$ cat src/rtl/apb_cmd_queue.sv
// Command/response queue in front of an APB controller FSM: commands wait in a FIFO,
// the head entry drives the APB request, and each completion pushes a response.
module apb_cmd_queue #(
    parameter int CMD_DEPTH = 4,
    parameter int RSP_DEPTH = 2,
    parameter int ADDR_W    = 32
) (
    input  logic              clk,
    input  logic              reset_n,
    input  logic              cmd_valid,
    output logic              cmd_ready,
    input  logic [ADDR_W-1:0] cmd_addr,
    input  logic              cmd_write,
    input  logic [31:0]       cmd_wdata,
    input  logic [3:0]        cmd_strb,
    output logic              req,
    input  logic              done,
    output logic [ADDR_W-1:0] paddr,
    output logic              pwrite,
    output logic [31:0]       pwdata,
    output logic [3:0]        pstrb,
    input  logic [31:0]       prdata,
    input  logic              pslverr,
    output logic              rsp_valid,
    input  logic              rsp_ready,
    output logic [31:0]       rsp_rdata,
    output logic              rsp_err,
    output logic              rsp_write,
    output logic              busy
);
    localparam int CPW  = $clog2(CMD_DEPTH);
    localparam int CW   = CPW + 1;
    localparam int CW1  = CW + 1;
    localparam int RPW  = $clog2(RSP_DEPTH);
    localparam int RW   = RPW + 1;
    localparam int RW1  = RW + 1;
    localparam int CE_W = ADDR_W + 1 + 32 + 4;
    localparam int RE_W = 32 + 1 + 1;

    logic [CE_W-1:0] cmd_mem [CMD_DEPTH];
    logic [RE_W-1:0] rsp_mem [RSP_DEPTH];

    logic [CPW-1:0] cmd_wr_ptr_q, cmd_wr_ptr_d, cmd_rd_ptr_q, cmd_rd_ptr_d;
    logic [CW-1:0]  cmd_count_q, cmd_count_d;
    logic [RPW-1:0] rsp_wr_ptr_q, rsp_wr_ptr_d, rsp_rd_ptr_q, rsp_rd_ptr_d;
    logic [RW-1:0]  rsp_count_q, rsp_count_d;

    logic           cmd_push, done_eff, rsp_pop;
    logic [CW1-1:0] cmd_left;
    logic [RW1-1:0] rsp_next;
    logic [3:0]     head_strb;

    assign cmd_ready = reset_n && (cmd_count_q < CW'(CMD_DEPTH));
    assign cmd_push  = cmd_valid && cmd_ready;
    assign rsp_valid = (rsp_count_q != '0);
    assign rsp_pop   = rsp_valid && rsp_ready;
    assign busy      = (cmd_count_q != '0);

    // A completion with nothing queued, or with no room for its response, is dropped
    // so the counts can never run past their limits.
    assign done_eff = done && busy && ((rsp_count_q < RW'(RSP_DEPTH)) || rsp_pop);

    // Looks one cycle ahead so a completing transfer chains straight into the next one.
    assign cmd_left = {1'b0, cmd_count_q} - CW1'(done_eff);
    assign rsp_next = {1'b0, rsp_count_q} + RW1'(done_eff) - RW1'(rsp_pop);
    assign req      = (cmd_left != '0) && (rsp_next < RW1'(RSP_DEPTH));

    assign {paddr, pwrite, pwdata, head_strb} = cmd_mem[cmd_rd_ptr_q];
    assign pstrb = pwrite ? head_strb : 4'h0;
    assign {rsp_rdata, rsp_err, rsp_write} = rsp_mem[rsp_rd_ptr_q];

    always_comb begin
        cmd_wr_ptr_d = cmd_wr_ptr_q + CPW'(cmd_push);
        cmd_rd_ptr_d = cmd_rd_ptr_q + CPW'(done_eff);
        cmd_count_d  = cmd_count_q + CW'(cmd_push) - CW'(done_eff);
        rsp_wr_ptr_d = rsp_wr_ptr_q + RPW'(done_eff);
        rsp_rd_ptr_d = rsp_rd_ptr_q + RPW'(rsp_pop);
        rsp_count_d  = rsp_count_q + RW'(done_eff) - RW'(rsp_pop);
    end

    always_ff @(posedge clk or negedge reset_n) begin
        if (!reset_n) begin
            cmd_wr_ptr_q <= '0;
            cmd_rd_ptr_q <= '0;
            cmd_count_q  <= '0;
            rsp_wr_ptr_q <= '0;
            rsp_rd_ptr_q <= '0;
            rsp_count_q  <= '0;
        end else begin
            cmd_wr_ptr_q <= cmd_wr_ptr_d;
            cmd_rd_ptr_q <= cmd_rd_ptr_d;
            cmd_count_q  <= cmd_count_d;
            rsp_wr_ptr_q <= rsp_wr_ptr_d;
            rsp_rd_ptr_q <= rsp_rd_ptr_d;
            rsp_count_q  <= rsp_count_d;
        end
    end

    // Storage is left unreset; it is only observed through a non-zero count.
    always_ff @(posedge clk) begin
        if (cmd_push)
            cmd_mem[cmd_wr_ptr_q] <= {cmd_addr, cmd_write, cmd_wdata, cmd_strb};
        if (done_eff)
            rsp_mem[rsp_wr_ptr_q] <= {(pwrite ? 32'h0 : prdata), pslverr, pwrite};
    end
endmodule

$ cat config.mk
export PLATFORM = asap7
export DESIGN_NAME = apb_cmd_queue
export DESIGN_NICKNAME = d
export VERILOG_FILES = /design/src/rtl/apb_cmd_queue.sv
export SDC_FILE = /design/constraint.sdc
export NUM_CORES = 1
export LEC_CHECK = 0
export BUFFER_PORTS_ARGS = -buffer_cell BUFx2_ASAP7_75t_R
export CAP_MARGIN = 25
export CORE_ASPECT_RATIO = 1.2
export CORE_MARGIN = 1
export CORE_UTILIZATION = 64
export CORNER = TC
export CTS_CLUSTER_DIAMETER = 25
export DETAILED_ROUTE_END_ITERATION = 10
export GPL_ROUTABILITY_DRIVEN = 0
export PLACE_DENSITY_LB_ADDON = 0.25
export SLEW_MARGIN = 30
export SYNTH_ARGS = -nofsm -noshare
export SYNTH_HDL_FRONTEND = slang
export SYNTH_SLANG_ARGS = --single-unit
$ cat constraint.sdc
# times in ps, capacitances in fF
create_clock -name clk -period 510 [get_ports clk]
set_clock_uncertainty 20 [all_clocks]
set_input_delay 51 -clock clk [delete_from_list [all_inputs] [get_ports clk]]
set_output_delay 51 -clock clk [all_outputs]
set_load 3 [all_outputs]
==> results of run 1 <==
[state kept, by name, summed over array words and instances, names as in the netlist]
| name | cells |
|---|---|
| cmd_count_q | 3 |
| cmd_mem | 276 |
| cmd_rd_ptr_q | 2 |
| cmd_wr_ptr_q | 2 |
| rsp_count_q | 2 |
| rsp_mem | 68 |
| rsp_rd_ptr_q | 1 |
| rsp_wr_ptr_q | 1 |
[power groups by stage]
stage / clock network (uW) / registers, uW / logic, uW
after global routing: 578 / 1800 / 2570
after global placement: 0 / 1810 / 2350
after CTS: 556 / 1790 / 2430
after floorplan: 0 / 1780 / 2050
final: 556 / 1780 / 2460
after detailed placement: 0 / 1820 / 2370
[per-stage QoR]
| stage | instances | total power [uW] | worst slack, ps | hold slack, ps | instance area, um^2 |
|---|---|---|---|---|---|
| final | 2497 | 4805 | -15.12 | -0.3741 | 281.4 |
| after floorplan | 1996 | 3832 | 205.0 | 9.837 | 247.2 |
| after CTS | 2472 | 4770 | 49.46 | 0.03213 | 278.7 |
| after global placement | 2197 | 4160 | 142.6 | 39.17 | 253.8 |
| after detailed placement | 2197 | 4188 | 136.9 | 39.54 | 253.8 |
| after global routing | 2497 | 4953 | 0.1114 | -0.3475 | 281.4 |
[kinds of logic after synthesis]
kind of cell,count (synthesis)
and+or+nand+nor,472
other,1
DFF,355
adders and majority gates,2
xor gates and xnor gates,6
AOI/OAI and AO/OA,671
buffers and inverters,479
[cell type report]
type,count,area [um^2],share of cell area
multi-input cells,1151,113.3,0.4026
flip-flops and latches,355,104.5,0.3713
repair buffers,506,38.93,0.1384
inverters,285,12.54,0.04456
clock buffers,25,6.590,0.02342
well taps,158,4.607,0.01637
tie cells,11,0.4811,0.001710
clock inverters,6,0.4520,0.001606
[critical path, cell delays in order, from the launching register on]
cell	delay, ps
DFFASRHQNx1	81
BUFx10	43
BUFx24	62
OA211x2	58
AO21x1	23
BUFx2	25
[cells in the final DEF, fill, tap and decap left out, types with 11 or more instances in the layout]
| cell | Yosys | final |
|---|---|---|
| DFFASRHQNx1 | 11 | 11 |
| NAND2x1 | 109 | 109 |
| NOR2x1 | 72 | 72 |
| BUFx16f | 0 | 16 |
| AND4x1 | 104 | 104 |
| BUFx3 | 36 | 13 |
| AO21x1 | 329 | 329 |
| TIEHIx1 | 1 | 11 |
| AO32x1 | 64 | 64 |
| OA211x2 | 74 | 74 |
| AND3x1 | 36 | 36 |
| AOI21x1 | 70 | 70 |
| DFFHQNx1 | 344 | 344 |
| OR4x1 | 70 | 70 |
| AND2x2 | 68 | 68 |
| OA21x2 | 110 | 110 |
| INVx1 | 282 | 282 |
| BUFx2 | 132 | 480 |
[routing by layer]
layer	up-vias	global-route usage
M1	7441	-
M2	10410	0.3243
M3	1474	0.3016
M4	153	0.02774
M5	0	0.02638
M6	0	0
M7	-	0
[worst max-delay path by stage]
stage	endpoint	slack (ps)	cells past startpoint
final	pwdata[28]	-15	5
after global routing	pwdata[26]	0.1	5
after CTS	pstrb[2]	49	4
after detailed placement	rsp_mem[1][24]	137	4
after global placement	rsp_mem[1][27]	143	4
after floorplan	cmd_count_q[2]	205	9
==> metrics.yaml, run 1 <==
detailed_routing:
  wirelength_mm: 5.602
  wl_m3_mm: 2.847
  dr.pass1.iters: 6
  wl_m4_um: 737
  vias: 19480
  drt_iter0_markers: 539
  wl_per_cell_um: 2.243
  wl_m2_mm: 1.870
  drtAntennaViolNets: 0
  viasPerCell: 7.801
  top_layer: "M5"
  drc: 0
sta:
  hold_slack_ps: -0.3741
  fin_crit_sh: 1.030
  relSlewSlack: 0.3065
  tns_ps: -128.1
  max_freq_mhz: 1904
  post-route-min-period_ps: 525.1
  hold_viol: 1
  rsz0062_at_grt: "no"
  tightest_slew_ps: 221.9
  fin_ws_ps: -15.12
  drv_slew: 0
  setup_violations: 14
clock_network:
  cts-root-buf: "BUFx8"
  clk_pin_slew_ps: 19
  clk_path_buf_depth: 3
  htreeDepth: 1
  cts_buffers: 19
  cts_setup_buffers: 0
  cts.sink_count: 355
  cts_tree: "built"
  holdBufCountCts: 244
  clk_latency_ps: 89
  ctsResizeCount: 0
layout:
  nets: 2437
  final_util: 0.7380
  areaGrowthSynthToFinish_pct: 14.02
  antenna_cells: 0
  fillers: 1912
  drive_gt1_frac: 0.3527
power:
  clockPowerShare: 0.116
  power_frac_comb: 0.513
  max-vdd-ir-drop_uv: 6697
  p_seq_frac: 0.371
  p_switching_uw: 1837
  internal-power_uw: 2968
  switching_share: 0.3822
  p_per_area_nw_per_um2: 17080
  p_leak_uw: 0.2325
placed_design:
  numPortBuffers: 213
  dp_hpwl_mm: 3.013
die:
  placeableCoreArea_um2: 381.3
  pin_count: 214
  die-area_um2: 468.4
  die_y_um: 23.51
  core.rowCount: 79
  initial_core_util: 0.6473
  die_x_um: 19.93
critical_path:
  crit_required_ps: 439
  start_kind: "register"
  worstReg2RegStart: "cmd_wr_ptr_q[1]"
  path_class: "register to primary output"
  critPathLaunch: "cmd_rd_ptr_q[1]"
  critical_path.max_fanout: 77
  end_kind: "primary output"
  rr_worst_depth: 5
  r2r-end: "cmd_mem[2][35]"
  crit_arrival_ps: 454
  ff2ff_setup_slack_ps: 98
synth:
  synth_comb_area_leader: "compound AO/OA/AOI/OAI gates"
  synthTopCellsByCount: "344 x DFFHQNx1, 329 x AO21x1, 282 x INVx1"
  syn_avg_cell_area_um2: 0.1243
  synth_top_area_frac: 0.4065
  synth_most_common_cell: "DFFHQNx1"
  synth-seq-cells: 355
  synth_cell_types: 43
  synthSimpleGateAreaFrac: 0.1792
  synth.largest_area_cell: "DFFHQNx1"
  netlist_area_um2: 246.8
  ys.warnings.count: 1
  async_flop_share: 0.03099
  synth_ff_type: "DFFHQNx1"
  syn_inst: 1986
  seq_area_frac_synth: 0.4234
  synth_compound_area_frac: 0.2746
  synth_area_leaders: "DFFHQNx1 41%, AO21x1 12%, INVx1 5.0%, OA21x2 4.5%, AND4x1 4.3%"
  synth_fa_ha_area_frac: 0.001359
  synth_xor_area_frac: 0.003900
global_routing:
  grt_pass1_wl_mm: 8.716
  grt_max_degree: 145
  grt_overflow: 0
  grt_pass1_vias: 17640
  grt_usage: 0.1401
worst_hold_path:
  min_to: "rsp_mem[0][20]"
  hold-path-cell-count: 4
  hold_start: "prdata[18]"
  hp-class: "input pin to register"
job:
  maxCapViolCount: 0
status:
  violations: "hold timing, setup timing"
  status: "finished with violations"
Note: power is estimated with default switching activity, not from simulation.
==> run 2, diff against run 1 <==
--- a/config.mk
+++ b/config.mk
@@ -7,7 +7,6 @@
 export LEC_CHECK = 0
 export BUFFER_PORTS_ARGS = -buffer_cell BUFx2_ASAP7_75t_R
 export CAP_MARGIN = 25
-export CORE_ASPECT_RATIO = 1.2
 export CORE_MARGIN = 1
 export CORE_UTILIZATION = 64
 export CORNER = TC
==> run 2 against run 1 <==
Net effect: the run now ends clean; global-route usage up 0.29 points; critical path depth stayed put; register-to-register slack better by 8 ps; worst hold slack improved by 6.3 ps; design area is 2.8% higher; non-clock buffer count up 59; clock power rose by 22%; combinational power is 4% higher; power rose by 4.6%.
==> metrics.yaml, run 2 (same netlist as run 1, synthesis figures left out) <==
layout:
  largest_register_ffs: 276
  nets: 2519
  layout_common_cells: "547 x BUFx2, 344 x DFFHQNx1, 329 x AO21x1"
  fillers: 1876
  areaGrowthSynthToFinish_pct: 17.19
  final_util: 0.7589
  regMostFlops: "cmd_mem"
  drive_gt1_frac: 0.3809
  multi_input_area_um2: 113.3
  antenna_cells: 0
  final_common_cell: "BUFx2"
  largestRegisters: "cmd_mem: 276 flops, rsp_mem: 68 flops, cmd_count_q: 3 flops"
  regArea_um2: 104.5
critical_path:
  crit_required_ps: 439
  rr_worst_depth: 4
  crit_arrival_ps: 435
  end_kind: "primary output"
  start_kind: "register"
  path_class: "register to primary output"
  critical_path.max_fanout: 145
die:
  die-area_um2: 468.1
  die_y_um: 21.64
  die_x_um: 21.64
  initial_core_util: 0.6476
  placeableCoreArea_um2: 381.1
  core.rowCount: 72
  pin_count: 214
sta:
  max_freq_mhz: 1976
  tightest_slew_ps: 243.0
  setup_violations: 0
  drv_slew: 0
  relSlewSlack: 0.2405
  fin_crit_sh: 0.9921
  fin_ws_ps: 4.007
  hold_viol: 0
  post-route-min-period_ps: 506.0
detailed_routing:
  wl_per_cell_um: 2.189
  drt_iter0_markers: 415
  vias: 19780
  drc: 0
  dr.pass1.iters: 4
  drtAntennaViolNets: 0
  viasPerCell: 7.643
  wirelength_mm: 5.666
global_routing:
  grt_usage: 0.1431
  grt_pass1_wl_mm: 8.827
  grt_pass1_vias: 18140
  grt_overflow: 0
  grt_max_degree: 153
placed_design:
  dp_slack_ps: 110.5
  dp_hpwl_mm: 3.153
  numPortBuffers: 213
worst_hold_path:
  hold-path-cell-count: 5
  hp-class: "input pin to register"
power:
  p_per_area_nw_per_um2: 17390
  max-vdd-ir-drop_uv: 7863
  p_switching_uw: 1873
  p_leak_uw: 0.2401
  p_seq_frac: 0.354
  switching_share: 0.3726
  clockPowerShare: 0.135
  power_frac_comb: 0.511
  internal-power_uw: 3154
clock_network:
  clk_path_buf_depth: 3
  cts_tree: "built"
  clk_latency_ps: 98
  cts.sink_count: 355
  clk_pin_slew_ps: 16
  htreeDepth: 2
  cts-root-buf: "BUFx4"
  cts_buffers: 42
status:
  status: "finished, final reports clean"
job:
  maxCapViolCount: 0
[run 2: area by class of cell]
type,count,share of cell area
clock inverter,1,0.0002521
sequential,355,0.3613
clock buffer,76,0.03721
tie,11,0.001664
inverter,285,0.04336
tap,144,0.01452
timing repair buffer,565,0.1499
multi-input combinational,1151,0.3918
[run 2: power groups by stage]
stage | clock network (uW) | logic [uW] | registers, uW
2_1_floorplan | 0 | 2050 | 1780
3_3_place_gp | 0 | 2360 | 1810
3_5_place_dp | 0 | 2380 | 1810
4_1_cts | 675 | 2520 | 1780
5_1_grt | 704 | 2680 | 1800
6_report | 677 | 2570 | 1780
[run 2: stage by stage]
| step | TNS [ps] | cell area (um^2) | total power (uW) | hold WS, ps | instances |
|---|---|---|---|---|---|
| after CTS | 0 | 286.1 | 4980 | 0.3558 | 2562 |
| final | 0 | 289.2 | 5028 | 5.929 | 2588 |
| after global placement | 0 | 253.4 | 4166 | 39.80 | 2187 |
| after floorplan | 0 | 247.2 | 3832 | 9.837 | 1996 |
| after global routing | -0.003941 | 289.2 | 5187 | 0.1512 | 2588 |
| after detailed placement | 0 | 253.7 | 4199 | 39.29 | 2189 |
[run 2: worst max-delay path, cell delays in order, from the launching register on]
cell	delay, ps
DFFASRHQNx1	69
BUFx10	34
BUFx24	37
OA211x2	74
AO21x1	26
BUFx2	26
[run 2: what timing repair did]
item / CTS / global route
endpoints found under the setup margin: 0 / 16
endpoints found under the hold margin: 357 / 21
resized for setup: 0 / 2
setup buffers: 0 / 2
hold buffers: 296 / 21
[run 2: per-layer routing]
metal,vias to the layer above,share of wire,track usage,routed length (um)
M7,-,0,0,0
M2,10350,0.33,0.3312,1890
M5,2,0.029,0.02771,165
M6,0,0,0,0
M4,191,0.14,0.03194,794
M1,7628,-,-,-
M3,1612,0.50,0.3035,2815
[run 2: path summary, 6_finish.rpt]
check                           startpoint             end  slack (ps)
setup / recovery           cmd_rd_ptr_q[1]      pwdata[30]           4
hold / removal                cmd_wdata[0]   cmd_mem[1][4]           6
setup reg to reg           cmd_rd_ptr_q[0]  rsp_mem[0][19]         106
hold reg to reg             rsp_mem[1][15]  rsp_mem[1][15]          44
max in group asynchronous          reset_n  rsp_count_q[1]         435
min in group asynchronous          reset_n  cmd_count_q[0]           8
==> run 3, diff against run 2 <==
--- a/config.mk
+++ b/config.mk
@@ -8,7 +8,7 @@
 export BUFFER_PORTS_ARGS = -buffer_cell BUFx2_ASAP7_75t_R
 export CAP_MARGIN = 25
 export CORE_MARGIN = 1
-export CORE_UTILIZATION = 64
+export CORE_UTILIZATION = 59
 export CORNER = TC
 export CTS_CLUSTER_DIAMETER = 25
 export DETAILED_ROUTE_END_ITERATION = 10
==> constraint.sdc (replaced) <==
# times in ps, capacitances in fF
create_clock -name clk -period 520 [get_ports clk]
set_clock_uncertainty 20 [all_clocks]
set_input_delay 52 -clock clk [delete_from_list [all_inputs] [get_ports clk]]
set_output_delay 52 -clock clk [all_outputs]
set_load 3 [all_outputs]
==> run 3 against run 2 <==
Net effect: the flow now finishes with violations (setup timing); first-iteration DRC count is 8.0% higher; combinational power fell by 2%; worst setup slack worse by 44 ps; sequential share of layout area shrank 0.11 points.
==> metrics.yaml, run 3 (same netlist as run 1, synthesis figures left out) <==
layout:
  largestRegisters: "cmd_mem: 276 flops, rsp_mem: 68 flops, cmd_count_q: 3 flops"
  largest_register_ffs: 276
  nets: 2553
  fin_area_um2: 290.0
  drive_gt1_frac: 0.3877
  final_common_cell: "BUFx2"
  fillers: 2165
  layout_common_cells: "583 x BUFx2, 344 x DFFHQNx1, 329 x AO21x1"
  antenna_cells: 0
  regMostFlops: "cmd_mem"
  areaGrowthSynthToFinish_pct: 17.53
die:
  die-area_um2: 504.0
  pin_count: 214
  initial_core_util: 0.5970
  die_y_um: 22.45
  placeableCoreArea_um2: 413.3
  core.rowCount: 75
  die_x_um: 22.45
sta:
  setup_violations: 20
  tightest_slew_ps: 240.4
  hold_viol: 0
  fin_ws_ps: -40.39
  max_freq_mhz: 1784
  drv_slew: 0
  fin_crit_sh: 1.078
  tns_ps: -374.5
  post-route-min-period_ps: 560.4
  rsz0062_at_grt: "yes"
  relSlewSlack: 0.2487
clock_network:
  cts-root-buf: "BUFx4"
  cts.sink_count: 355
  cts_buffers: 42
  clk_latency_ps: 102
  clk_path_buf_depth: 3
  cts_tree: "built"
  htreeDepth: 2
  clk_pin_slew_ps: 16
global_routing:
  grt_pass1_vias: 18350
  grt_usage: 0.1369
  grt_pass1_wl_mm: 9.165
  grt_max_degree: 123
  grt_overflow: 0
critical_path:
  critPathTopFamily: "buffers and inverters"
  rr_worst_depth: 4
  start_kind: "register"
  critical_path.max_fanout: 78
  critPathBufInv: 3
  end_kind: "primary output"
  worstReg2RegStart: "cmd_wr_ptr_q[0]"
  ff2ff_setup_slack_ps: 128
  max_stage_delay_ps: 89
  path_class: "register to primary output"
  crit_slowest_cell: "DFFASRHQNx1"
  crit_arrival_ps: 488
  crit_required_ps: 448
  r2r-end: "cmd_mem[2][59]"
  crit_chain: "BUFx10, BUFx24, OA211x2, OA22x2, BUFx2"
detailed_routing:
  vias: 20040
  drc: 0
  viasPerCell: 7.647
  drtAntennaViolNets: 0
  wl_per_cell_um: 2.229
  wirelength_mm: 5.843
  drt_iter0_markers: 448
  dr.pass1.iters: 4
worst_hold_path:
  min_to: "cmd_mem[1][59]"
  hold_start: "cmd_addr[22]"
  hp-class: "input pin to register"
  hold-path-cell-count: 5
status:
  violations: "setup timing"
  status: "finished with violations"
power:
  max-vdd-ir-drop_uv: 5950
  total_power_uw: 4881
  p_per_area_nw_per_um2: 16830
  p_leak_uw: 0.2398
placed_design:
  numPortBuffers: 213
  dp_hpwl_mm: 3.173
  placed_area_um2: 254.0
job:
  maxCapViolCount: 0
-- run 3: changes by cell type in the layout (fill, tap and decap cells not counted), sizes merged --
cell and change:
BUF +27
-- run 3: where the power goes --
part | switching, uW | total (uW) | internal, uW | leakage, uW
sequential | 225 | 1750 | 1530 | 0.0806
combinational | 1330 | 2510 | 1190 | 0.147
clock | 282 | 615 | 333 | 0.0123
-- run 3: worst min-delay path: cells and delay by family --
family	cells	cell delay (ps)
AO/OA/AOI/OAI	1	17
AND/OR/NAND/NOR	1	17
buffers and inverters	3	53
-- run 3: final cells by class --
class | count | area, um^2 | area share
tie cells | 11 | 0.4811 | 0.001659
clock inverters | 1 | 0.07290 | 0.0002514
clock buffers | 69 | 9.535 | 0.03288
flip-flops and latches | 355 | 104.5 | 0.3602
multi-input cells | 1151 | 113.3 | 0.3906
well taps | 150 | 4.374 | 0.01508
repair buffers | 599 | 45.24 | 0.1560
inverters | 285 | 12.55 | 0.04328
-- run 3: metal layers --
layer / global-route usage / wire, um / vias up
M7: 0 / 0 / -
M6: 0 / 0 / 0
M5: 0.02696 / 157 / 0
M4: 0.03080 / 700 / 193
M3: 0.2899 / 2923 / 1520
M2: 0.3168 / 2062 / 10640
M1: - / - / 7689
-- run 3: how the worst max path moves through the flow --
stage                                 to            start  cells after the start  slack [ps]
after floorplan           cmd_count_q[2]   cmd_count_q[1]                      9         215
after global placement    rsp_mem[1][31]  cmd_rd_ptr_q[0]                      4         130
after detailed placement  rsp_mem[1][25]  cmd_rd_ptr_q[0]                      4         126
after CTS                         pwrite  cmd_rd_ptr_q[0]                      4          16
after global routing            paddr[8]  cmd_rd_ptr_q[1]                      5          -5
final                           pstrb[3]  cmd_rd_ptr_q[1]                      5         -40
-- run 3: per-stage QoR --
| stage | hold slack [ps] | std cells | worst slack, ps | util |
|---|---|---|---|---|
| after global placement | 40.69 | 2193 | 130.1 | 0.6139 |
| after CTS | 0.02222 | 2570 | 16.15 | 0.6916 |
| after floorplan | 10.84 | 1996 | 215.0 | - |
| final | 6.437 | 2621 | -40.39 | 0.7017 |
| after global routing | 0.3068 | 2621 | -4.886 | 0.7017 |
| after detailed placement | 41.43 | 2195 | 125.6 | 0.6146 |
-- run 3: timing repair --
action | 4_1_cts | 5_1_grt
hold endpoints to repair | 357 | 51
endpoints found under the setup margin | 0 | 23
setup buffers | 0 | 4
hold buffers | 305 | 46
gates resized for setup | 0 | 1
